$ cat src/rtl/parking_gate_arbiter.sv
// parking_gate_arbiter: one barrier actuator shared by the entry and exit
// lanes. It grants the gate to one lane at a time, sequences the barrier
// through open / wait-for-pass / close, and tracks lot occupancy.
// Optional feature macro: PARK_CLOSE_TIMEOUT_EN adds a close timeout that
// latches into a FAULT state; only rst clears it.
module parking_gate_arbiter #(
  parameter int CAPACITY      = 16,
  parameter int CNT_W         = 5,
  parameter int PASS_TIMEOUT  = 64,
  parameter int CLOSE_TIMEOUT = 32,
  parameter int TMR_W         = 8
) (
  input  logic             clk,
  input  logic             rst,
  input  logic             entry_req,
  input  logic             exit_req,
  input  logic             entry_pass,
  input  logic             exit_pass,
  input  logic             gate_closed,
  output logic             entry_gnt,
  output logic             exit_gnt,
  output logic             gate_open_cmd,
  output logic             gate_close_cmd,
  output logic [CNT_W-1:0] occupancy,
  output logic             lot_full,
  output logic             timeout_alarm,
  output logic             gate_fault
);

  // Parameter sanity: these empty blocks only show up in the elaborated
  // hierarchy when a counter is too narrow for its limit.
  localparam int TMR_NEED = (PASS_TIMEOUT > CLOSE_TIMEOUT) ? PASS_TIMEOUT : CLOSE_TIMEOUT;
  if ((1 << TMR_W) < TMR_NEED) begin : g_tmr_w_too_small
  end
  if ((1 << CNT_W) <= CAPACITY) begin : g_cnt_w_too_small
  end

  localparam logic [TMR_W-1:0] PASS_LAST = TMR_W'(PASS_TIMEOUT - 1);
  localparam logic [CNT_W-1:0] CAP_VAL   = CNT_W'(CAPACITY);

`ifdef PARK_CLOSE_TIMEOUT_EN
  localparam logic [TMR_W-1:0] CLOSE_LAST = TMR_W'(CLOSE_TIMEOUT - 1);
  typedef enum logic [1:0] {S_IDLE, S_PASS, S_CLOSE, S_FAULT} state_t;
`else
  typedef enum logic [1:0] {S_IDLE, S_PASS, S_CLOSE} state_t;
`endif

  state_t           state_reg, state_next;
  logic [TMR_W-1:0] timer_reg, timer_next;
  logic [CNT_W-1:0] occupancy_reg, occupancy_next;
  logic             favour_exit_reg, favour_exit_next;
  logic             entry_gnt_reg, entry_gnt_next;
  logic             exit_gnt_reg, exit_gnt_next;
  logic             open_reg, open_next;
  logic             close_reg, close_next;
  logic             alarm_reg, alarm_next;

  logic elig_entry, elig_exit, any_elig, pick_exit;
  logic pass_seen, pass_expired;

  // A full lot leaves the entry request pending rather than rejecting it.
  assign lot_full     = (occupancy_reg >= CAP_VAL);
  assign elig_entry   = entry_req & ~lot_full;
  assign elig_exit    = exit_req;
  assign any_elig     = elig_entry | elig_exit;
  assign pick_exit    = elig_exit & (~elig_entry | favour_exit_reg);
  // Only the granted lane's sensor counts; the other lane's is ignored.
  assign pass_seen    = (entry_gnt_reg & entry_pass) | (exit_gnt_reg & exit_pass);
  assign pass_expired = (timer_reg == PASS_LAST);

`ifdef PARK_CLOSE_TIMEOUT_EN
  logic fault_reg, fault_next;
  logic close_expired;
  assign close_expired = (timer_reg == CLOSE_LAST);
  assign gate_fault    = fault_reg;
`else
  assign gate_fault    = 1'b0;
`endif

  // State and output registers; reset parks everything and favours exit.
  always_ff @(posedge clk) begin
    if (rst) begin
      state_reg       <= S_IDLE;
      timer_reg       <= '0;
      occupancy_reg   <= '0;
      favour_exit_reg <= 1'b1;
      entry_gnt_reg   <= 1'b0;
      exit_gnt_reg    <= 1'b0;
      open_reg        <= 1'b0;
      close_reg       <= 1'b0;
      alarm_reg       <= 1'b0;
`ifdef PARK_CLOSE_TIMEOUT_EN
      fault_reg       <= 1'b0;
`endif
    end else begin
      state_reg       <= state_next;
      timer_reg       <= timer_next;
      occupancy_reg   <= occupancy_next;
      favour_exit_reg <= favour_exit_next;
      entry_gnt_reg   <= entry_gnt_next;
      exit_gnt_reg    <= exit_gnt_next;
      open_reg        <= open_next;
      close_reg       <= close_next;
      alarm_reg       <= alarm_next;
`ifdef PARK_CLOSE_TIMEOUT_EN
      fault_reg       <= fault_next;
`endif
    end
  end

  // Next-state selection for the gate sequence.
  always_comb begin
    state_next = state_reg;
    case (state_reg)
      S_IDLE:  if (any_elig) state_next = S_PASS;
      S_PASS:  if (pass_seen || pass_expired) state_next = S_CLOSE;
      S_CLOSE: begin
        if (gate_closed) state_next = S_IDLE;
`ifdef PARK_CLOSE_TIMEOUT_EN
        else if (close_expired) state_next = S_FAULT;
`endif
      end
`ifdef PARK_CLOSE_TIMEOUT_EN
      S_FAULT: state_next = S_FAULT;
`endif
      default: state_next = S_IDLE;
    endcase
  end

  // Next values of the registered outputs, timer, occupancy and pointer.
  always_comb begin
    entry_gnt_next   = entry_gnt_reg;
    exit_gnt_next    = exit_gnt_reg;
    open_next        = open_reg;
    close_next       = close_reg;
    alarm_next       = 1'b0;
    timer_next       = timer_reg;
    occupancy_next   = occupancy_reg;
    favour_exit_next = favour_exit_reg;
`ifdef PARK_CLOSE_TIMEOUT_EN
    fault_next       = fault_reg;
`endif
    case (state_reg)
      S_IDLE: begin
        entry_gnt_next = 1'b0;
        exit_gnt_next  = 1'b0;
        open_next      = 1'b0;
        close_next     = 1'b0;
        timer_next     = '0;
        if (any_elig) begin
          exit_gnt_next  = pick_exit;
          entry_gnt_next = ~pick_exit;
          open_next      = 1'b1;
        end
      end
      S_PASS: begin
        timer_next = timer_reg + 1'b1;
        if (pass_seen) begin
          // Saturate both ways; an exit at zero is sensor drift.
          if (entry_gnt_reg && occupancy_reg < CAP_VAL)
            occupancy_next = occupancy_reg + 1'b1;
          else if (exit_gnt_reg && occupancy_reg != '0)
            occupancy_next = occupancy_reg - 1'b1;
          open_next  = 1'b0;
          close_next = 1'b1;
          timer_next = '0;
        end else if (pass_expired) begin
          alarm_next = 1'b1;
          open_next  = 1'b0;
          close_next = 1'b1;
          timer_next = '0;
        end
      end
      S_CLOSE: begin
`ifdef PARK_CLOSE_TIMEOUT_EN
        timer_next = timer_reg + 1'b1;
`endif
        if (gate_closed) begin
          close_next       = 1'b0;
          entry_gnt_next   = 1'b0;
          exit_gnt_next    = 1'b0;
          timer_next       = '0;
          favour_exit_next = entry_gnt_reg;
        end
`ifdef PARK_CLOSE_TIMEOUT_EN
        else if (close_expired) begin
          fault_next     = 1'b1;
          close_next     = 1'b1;
          entry_gnt_next = 1'b0;
          exit_gnt_next  = 1'b0;
        end
`endif
      end
      default: ;
    endcase
  end

  assign entry_gnt      = entry_gnt_reg;
  assign exit_gnt       = exit_gnt_reg;
  assign gate_open_cmd  = open_reg;
  assign gate_close_cmd = close_reg;
  assign occupancy      = occupancy_reg;
  assign timeout_alarm  = alarm_reg;

endmodule

$ cat config.mk
export PLATFORM = ihp-sg13g2
export DESIGN_NAME = parking_gate_arbiter
export DESIGN_NICKNAME = d
export VERILOG_FILES = /design/src/rtl/parking_gate_arbiter.sv
export SDC_FILE = /design/constraint.sdc
export NUM_CORES = 1
export LEC_CHECK = 0
export ABC_CLOCK_PERIOD_IN_PS = 2100
export BUFFER_PORTS_ARGS = -buffer_cell sg13g2_buf_4
export CAP_MARGIN = 20
export CORE_UTILIZATION = 43
export DETAILED_ROUTE_END_ITERATION = 12
export PLACE_DENSITY = 0.69
export SYNTH_ARGS = -nofsm -noshare
export SYNTH_HDL_FRONTEND = slang
export SYNTH_SLANG_ARGS = --single-unit
$ cat constraint.sdc
create_clock -name clk -period 2.1 [get_ports clk]
set_input_delay 0.315 -clock clk [delete_from_list [all_inputs] [get_ports clk]]
set_output_delay 0.315 -clock clk [all_outputs]
set_load 0.01 [all_outputs]
==> results of run 1 <==
==> synthesized netlist by cell type, drive strengths merged, types with 2 or more instances <==
| library cell | instances |
|---|---|
| nor3 | 6 |
| or3 | 2 |
| a21o | 2 |
| o21ai | 7 |
| xor2 | 4 |
| nand2b | 4 |
| nand2 | 8 |
| mux2 | 5 |
| nor2 | 18 |
| dfrbpq | 21 |
| and2 | 2 |
| or2 | 4 |
| nand3 | 4 |
| buf | 4 |
| a21oi | 9 |
| and3 | 2 |
| xnor2 | 6 |
| nor2b | 3 |
| inv | 4 |
| nand4 | 2 |
| nor4 | 2 |
| a22oi | 3 |
==> worst register-to-register path: stages (launching register included) <==
cell      delay (ps)
dfrbpq_1         180
buf_1            140
or4_1            250
a21oi_2          110
nor2_1            70
and3_1            90
nor3_2            80
==> power by group through the flow <==
stage / registers, mW / logic (mW) / clock network, mW
2_1_floorplan: 0.579 / 0.0598 / 0
3_3_place_gp: 0.579 / 0.0914 / 0
3_5_place_dp: 0.580 / 0.0912 / 0
4_1_cts: 0.574 / 0.0920 / 0.186
5_1_grt: 0.575 / 0.103 / 0.206
6_report: 0.574 / 0.0916 / 0.180
==> stage by stage <==
step                area [sq um]  power (mW)  std cells
finish                      2580       0.845        170
global route                2580       0.883        170
CTS                         2580       0.852        170
detailed placement          2490       0.671        162
global placement            2490       0.671        162
floorplan                   2250       0.639        145
==> cells by family after synthesis <==
kind of cell | after synthesis | share of synthesized area (%)
AOI/OAI and AO/OA | 21 | 10.2
xor gates and xnor gates | 10 | 6.89
buffers and inverters | 8 | 2.84
DFF | 21 | 48.8
muxes | 5 | 4.31
other | 2 | 0.689
and+or+nand+nor | 58 | 26.3
==> layout make-up <==
cell class	count	area, sq um	area share (%)
tie	22	160	6.19
multi-input combinational	94	1000	38.9
sequential	21	1030	39.9
inverter	4	23.6	0.914
timing repair buffer	21	276	10.7
clock buffer	5	72.6	2.81
clock inverter	3	16.3	0.633
==> final timing paths <==
path	endpoint	cells past startpoint	slack, ps
hold reg to reg	gate_close_cmd	2	330
setup reg to reg	occupancy[4]	6	1050
setup / recovery	occupancy[4]	6	1050
hold / removal	exit_gnt	2	270
==> layer usage <==
| layer | vias up | track usage, % | wire length (um) |
|---|---|---|---|
| Metal5 | - | 0 | 0 |
| Metal4 | 0 | 0 | 31 |
| Metal3 | 14 | 6.48 | 1270 |
| Metal2 | 402 | 12.5 | 1940 |
| Metal1 | 508 | - | - |
==> qor.csv, run 1 <==
metric,value,unit
outcome,"finished, final reports clean",
yosys_register_bits,21,
max_slew_margin,91.4,%
yosysTopAreaCell,dfrbpq_1,
fin_tns_setup,0,ps
drive_above_1_share,18.8,%
drc,0,
gp_congestion,0.454,
grt_remaining_overflow,0,
cts_inserted_buffers,5,
end_kind,register,
start_util,44.5,%
cap_violations,0,
drv_fanout,0,
die-area,11000,sq um
nFillCells,268,
cpMaxStageDelayCell,or4_1,
final_hold_viol_count,0,
htreeDepth,2,
critPathMaxStageDelay,250,ps
cts_resized,0,
power.density,328,nW/um^2
clock_latency,190,ps
pwr-share-comb,10.8,%
rsz0062_at_grt,false,
seq_area_frac_synth,48.8,%
area_growth_syn_to_layout,22.5,%
taps,0,
critPathLaunch,occupancy[0],
swShare,17.6,%
ctsHoldBuffers,0,
grt_pass1_vias,915,
cp.arrival,1120,ps
grt_max_degree,9,
die_w,105,um
crit_family,simple AND/OR/NAND/NOR gates,
cts-root-buf,buf_4,
pin_count,19,
start_kind,register,
clock_sinks,21,
cp_cell_sequence,buf_1 -> or4_1 -> a21oi_2 -> nor2_1 -> and3_1 -> nor3_2,
avgSynthCellArea,16.9,sq um
crit_path_max_fanout,8,
via_per_inst,5.44,
drt-pass1-iter-count,4,
wl_per_cell,19.1,um
cts.reportedPaths.clkPinSlew,40,ps
dr.first_iter.drc_count,53,
fin_crit_sh,50.1,%
fin_nets,176,
std_cell_rows,18,
ys.flop_type,dfrbpq_1,
r2r-start,occupancy[0],
dp_hpwl,2490,um
hold_class,in2reg,
setup_slack,1050,ps
postCtsSetupRepairBufs,0,
place_ws,974,ps
grt_usage,4.55,%
clk_path_buf_depth,2,
fp.dieH,105,um
hold_path.startpoint,rst,
p_seq_share,67.9,%
required,2170,ps
layout_common_cells,"buf_4 (22), dfrbpq_1 (21), tiehi (21)",
drv_slew,0,
grt_first_pass_wirelength,5320,um
synth_area_leaders,"dfrbpq_1 (49%), nor2_1 (6.2%), mux2_1 (4.3%)",
diodes,0,
worst_pin_slew,216,ps
ys_warn_count,1,
power.switching,0.148,mW
finalWirelength,3250,um
pwr-share-clk,21.3,%
io_buffers,17,
path_buf_inv,1,
antenna_found_initial,0,
hold_ws,270,ps
yosysUniqueCellTypes,32,
routed-via-count,924,
synth_top_area_share,48.8,%
tritoncts,built,
coreArea,4740,sq um
ant_nets,0,
worst-setup-path-type,reg2reg,
syn_area,2110,sq um
peakVddDrop,1.70,mV
max_freq,0.950,GHz
finalClockSkew,2.52,ps
fin_util,54.5,%
setup_viol_count_final,0,
final_common_cell,buf_4,
p_leak,147,nW
syn_inst,125,
power.internal,0.697,mW
largest_reg_flops,8,
finalCriticalPeriod,1050,ps
Power figures use the tool's default switching activity.
==> run 2: changes to the inputs <==
Settings changed: ABC_CLOCK_PERIOD_IN_PS 2100 to 880, PLACE_DENSITY 0.69 to 0.71.
Clock period 2.1 ns to 0.88 ns, I/O delays scaled along.
==> run 2 against run 1 <==
  * The run now ends with setup timing unresolved
  * Cell area up 16%
  * Wire length up 20%
  * Final cell count up 24%
  * Clock power up 150%
  * Register-to-register slack worse by 1100 ps
  * Highest routed layer unchanged
==> qor.csv, run 2 (synthesis gave the netlist of run 1 again) <==
metric,value,unit
power.density,711,nW/um^2
ctsHoldBuffers,0,
pin_count,19,
fin_nets,216,
fin_crit_sh,107,%
fp.dieH,105,um
fin_total_pwr,2.13,mW
drt-pass1-iter-count,4,
cap_violations,0,
cp.arrival,1000,ps
worst-setup-path-type,reg2reg,
ff2ff_path_depth,6,
final_hold_viol_count,0,
htreeDepth,2,
r2r_slack,-60,ps
crit_path_max_fanout,2,
hold_class,in2reg,
drv_fanout,0,
p_leak,120,nW
peakVddDrop,4.19,mV
antenna_found_initial,0,
final_common_cell,buf_1,
fin_cells,210,
timing.rr.end,gate_close_cmd,
rsz0062_at_grt,true,
max_freq,1.07,GHz
routed-via-count,1056,
outcome,finished with violations,
taps,0,
failed_checks,setup timing,
grt_remaining_overflow,0,
diodes,0,
setup_slack,-58.0,ps
ant_nets,0,
hold_end,timer_reg[0],
grt_usage,5.47,%
nFillCells,278,
finalClockSkew,4.13,ps
drive_above_1_share,31.9,%
end_kind,register,
die-area,11000,sq um
drv_slew,0,
max_slew_margin,94.7,%
clock_sinks,21,
std_cell_rows,18,
drc,0,
finalCriticalPeriod,938,ps
io_buffers,17,
cts.reportedPaths.clkPinSlew,40,ps
grt_first_pass_wirelength,6490,um
place_inst,191,
grt_pass1_vias,1084,
fin_tns_setup,-446,ps
cts_inserted_buffers,5,
dpl_cell_area,2720,sq um
dp_hpwl,2990,um
clk_path_buf_depth,2,
wl_per_cell,18.6,um
largest_reg_flops,8,
coreArea,4740,sq um
finalWirelength,3900,um
clock_latency,190,ps
required,950,ps
gp_congestion,0.471,
cts-root-buf,buf_4,
start_util,44.5,%
start_kind,register,
grt_max_degree,8,
via_per_inst,5.03,
hold_path.startpoint,rst,
dr.first_iter.drc_count,54,
worst_pin_slew,133,ps
tritoncts,built,
layout_common_cells,"buf_1 (34), buf_4 (23), tiehi (21)",
min_path_cells,2,
r2r-start,timer_reg[4],
hold_ws,89.0,ps
area_growth_syn_to_layout,42.2,%
setup_viol_count_final,14,
design_area,3000,sq um
die_w,105,um
## run 2: changes by cell type in the layout (fill, tap and decap cells not counted), moves of 3 or more
cell and change:
buf_1 +30, buf_2 +8, dfrbpq_1 -8, dfrbpq_2 +8, nor2_1 -7, nor2_2 +7, nor3_1 -3, nor3_2 +3
## run 2: worst max-delay path, cell delays in order, from the launching register on
cell and delay, ps:
dfrbpq_2 190, nand4_1 130, buf_2 120, nor4_2 110, or2_1 120, a22oi_1 70, nor2_1 70
## run 2: through the flow
step / utilization (%) / worst slack (ps)
2_1_floorplan: - / -8.21
3_3_place_gp: 57.5 / -33.3
3_5_place_dp: 57.5 / -64.8
4_1_cts: 62.0 / -50.7
5_1_grt: 63.3 / -125
6_report: 63.3 / -58.0
## run 2: timing repair
| action | 4_1_cts | 5_1_grt |
|---|---|---|
| setup buffers | 9 | 3 |
| gates resized for setup | 15 | 13 |
| setup endpoints to repair | 17 | 20 |
| pin swaps | 23 | 12 |
| hold endpoints to repair | 0 | 0 |
## run 2: where the power goes
part	total (mW)	switching, mW	internal (mW)
sequential	1.36	0.0206	1.34
combinational	0.320	0.158	0.162
clock	0.447	0.227	0.220
total	2.13	0.406	1.72
## run 2: worst max-delay path by stage
stage,from,end,slack [ps],cells after the start
2_1_floorplan,exit_gnt,occupancy[1],-8,5
3_3_place_gp,entry_gnt,occupancy[1],-30,5
3_5_place_dp,timer_reg[5],timer_reg[6],-60,5
4_1_cts,timer_reg[4],gate_close_cmd,-50,6
5_1_grt,entry_gnt,occupancy[4],-130,7
6_report,timer_reg[4],gate_close_cmd,-60,6
## run 2: final cells by class
cell class | instances | area, sq um | area share, %
flip-flops and latches | 21 | 1040 | 34.8
clock inverters | 3 | 16.3 | 0.545
inverters | 4 | 23.6 | 0.787
clock buffers | 5 | 72.6 | 2.42
repair buffers | 61 | 604 | 20.2
multi-input cells | 94 | 1080 | 35.9
tie cells | 22 | 160 | 5.33
## run 2: routing by layer
metal	vias up	part of all wire (%)	GRT usage (%)	wire, um
Metal5	-	0	0	0
Metal4	0	0.72	0	28
Metal3	6	37	6.71	1440
Metal2	455	62	16.5	2430
Metal1	595	-	-	-
==> run 3: changes to the inputs <==
Settings changed: ABC_CLOCK_PERIOD_IN_PS 880 to 1100, PLACE_DENSITY 0.71 to 0.69.
Clock period 0.88 ns to 1.1 ns, I/O delays scaled along.
==> run 3 against run 2 <==
  * The run now ends clean
  * Clock-buffer cell count unchanged
  * First-iteration DRC count increased by 93%
  * Sequential share of layout area grew 4.0 points
  * Power shrank 23%
  * Critical path depth decreased by 1
  * Die area stayed put
  * Sequential power fell by 20%
  * Critical path type unchanged
  * Critical endpoint is now timer_reg[7]
  * Largest cell class is now registers
  * Highest routed layer unchanged
==> qor.csv, run 3 (synthesis gave the netlist of run 1 again) <==
metric,value,unit
tritoncts,built,
ant_nets,0,
max_slew_margin,93.1,%
drv_slew,0,
regArea,1030,sq um
swShare,18.0,%
hold_class,in2reg,
start_util,44.5,%
dpl_cell_area,2520,sq um
clock_latency,190,ps
p_leak,144,nW
wl_per_cell,19.6,um
finalWirelength,3490,um
outcome,"finished, final reports clean",
fp.dieH,105,um
nFillCells,262,
fin_tns_setup,0,ps
peakVddDrop,4.56,mV
routed-via-count,975,
required,1170,ps
cts_inserted_buffers,5,
place_ws,82.4,ps
multi_input_area,1010,sq um
hold_ws,122,ps
via_per_inst,5.48,
pin_count,19,
grt_max_degree,9,
rsz0062_at_grt,false,
worst-setup-path-type,reg2reg,
drt-pass1-iter-count,4,
clk_path_buf_depth,2,
diodes,0,
crit_path_max_fanout,6,
largest_reg_flops,8,
layout_common_cells,"buf_4 (23), dfrbpq_1 (21), tiehi (21)",
final_common_cell,buf_4,
dp_hpwl,2710,um
taps,0,
io_buffers,17,
start_kind,register,
power.switching,0.294,mW
grt_first_pass_wirelength,5850,um
drc,0,
coreArea,4740,sq um
antenna_found_initial,0,
clock_sinks,21,
design_area,2650,sq um
final_hold_viol_count,0,
area_growth_syn_to_layout,25.8,%
cts-root-buf,buf_4,
fin_crit_sh,92.3,%
drv_fanout,0,
die-area,11000,sq um
dr.first_iter.drc_count,104,
worst_pin_slew,173,ps
max_freq,0.985,GHz
grt_usage,4.97,%
cap_violations,0,
drive_above_1_share,19.1,%
grt_remaining_overflow,0,
finalClockSkew,6.28,ps
pwr-share-comb,12.1,%
gp_congestion,0.452,
setup_viol_count_final,0,
fin_nets,184,
power.internal,1.34,mW
finalCriticalPeriod,1020,ps
pwr-share-clk,21.1,%
std_cell_rows,18,
grt_pass1_vias,976,
htreeDepth,2,
cp.arrival,1080,ps
die_w,105,um
power.density,617,nW/um^2
p_seq_share,66.7,%
cts.reportedPaths.clkPinSlew,50,ps
setup_slack,84.9,ps
end_kind,register,
==> run 3: cell count changes in the layout (fill, tap and decap cells not counted), moves of 3 or more <==
cell      delta
buf_1       -23
buf_2        -8
dfrbpq_1     +8
dfrbpq_2     -8
nor2_1       +7
nor2_2       -7
nor3_1       +3
nor3_2       -3
==> run 3: worst paths after layout <==
path,startpoint,to,slack (ps),cells after the start
hold reg to reg,gate_open_cmd,gate_open_cmd,320,2
hold / removal,rst,state_reg[0],120,2
setup / recovery,state_reg[0],timer_reg[7],80,5
setup reg to reg,state_reg[0],timer_reg[7],80,5
==> run 3: layer usage <==
| layer | global-route usage, % | vias to the layer above | wire [um] |
|---|---|---|---|
| Metal4 | 0 | 0 | 69 |
| Metal5 | 0 | - | 0 |
| Metal2 | 13.9 | 432 | 2000 |
| Metal3 | 6.95 | 20 | 1420 |
| Metal1 | - | 523 | - |
==> run 3: power groups by stage <==
stage	combinational [mW]	sequential, mW	clock [mW]
6_report	0.199	1.09	0.346
2_1_floorplan	0.114	1.11	0
3_3_place_gp	0.182	1.10	0
3_5_place_dp	0.183	1.10	0
4_1_cts	0.184	1.09	0.361
5_1_grt	0.221	1.09	0.393
==> run 3: per-stage QoR <==
step                      power, mW  cells  utilization [%]
after floorplan                1.22    145                -
after global placement         1.28    166             53.2
after detailed placement       1.29    166             53.2
after CTS                      1.64    174             55.1
after global routing           1.71    178             56.0
final                          1.64    178             56.0
==> run 3: critical path, cell delays in order (launching register included) <==
cell      delay [ps]
dfrbpq_1         220
nand2b_2         140
a21oi_2          120
nand3_1          150
or3_1            190
a21oi_1           70
==> run 3: cell type report <==
type	count	area share, %
timing repair buffer	29	12.9
clock inverter	3	0.616
inverter	4	0.890
sequential	21	38.8
tie	22	6.02
clock buffer	5	2.74
multi-input combinational	94	38.1
==> run 3: what timing repair did <==
action / 4_1_cts / 5_1_grt
hold endpoints to repair: 0 / 0
setup endpoints to repair: 0 / 4
hold buffers: 0 / 0
gates resized for setup: 0 / 1
setup buffers: 0 / 4
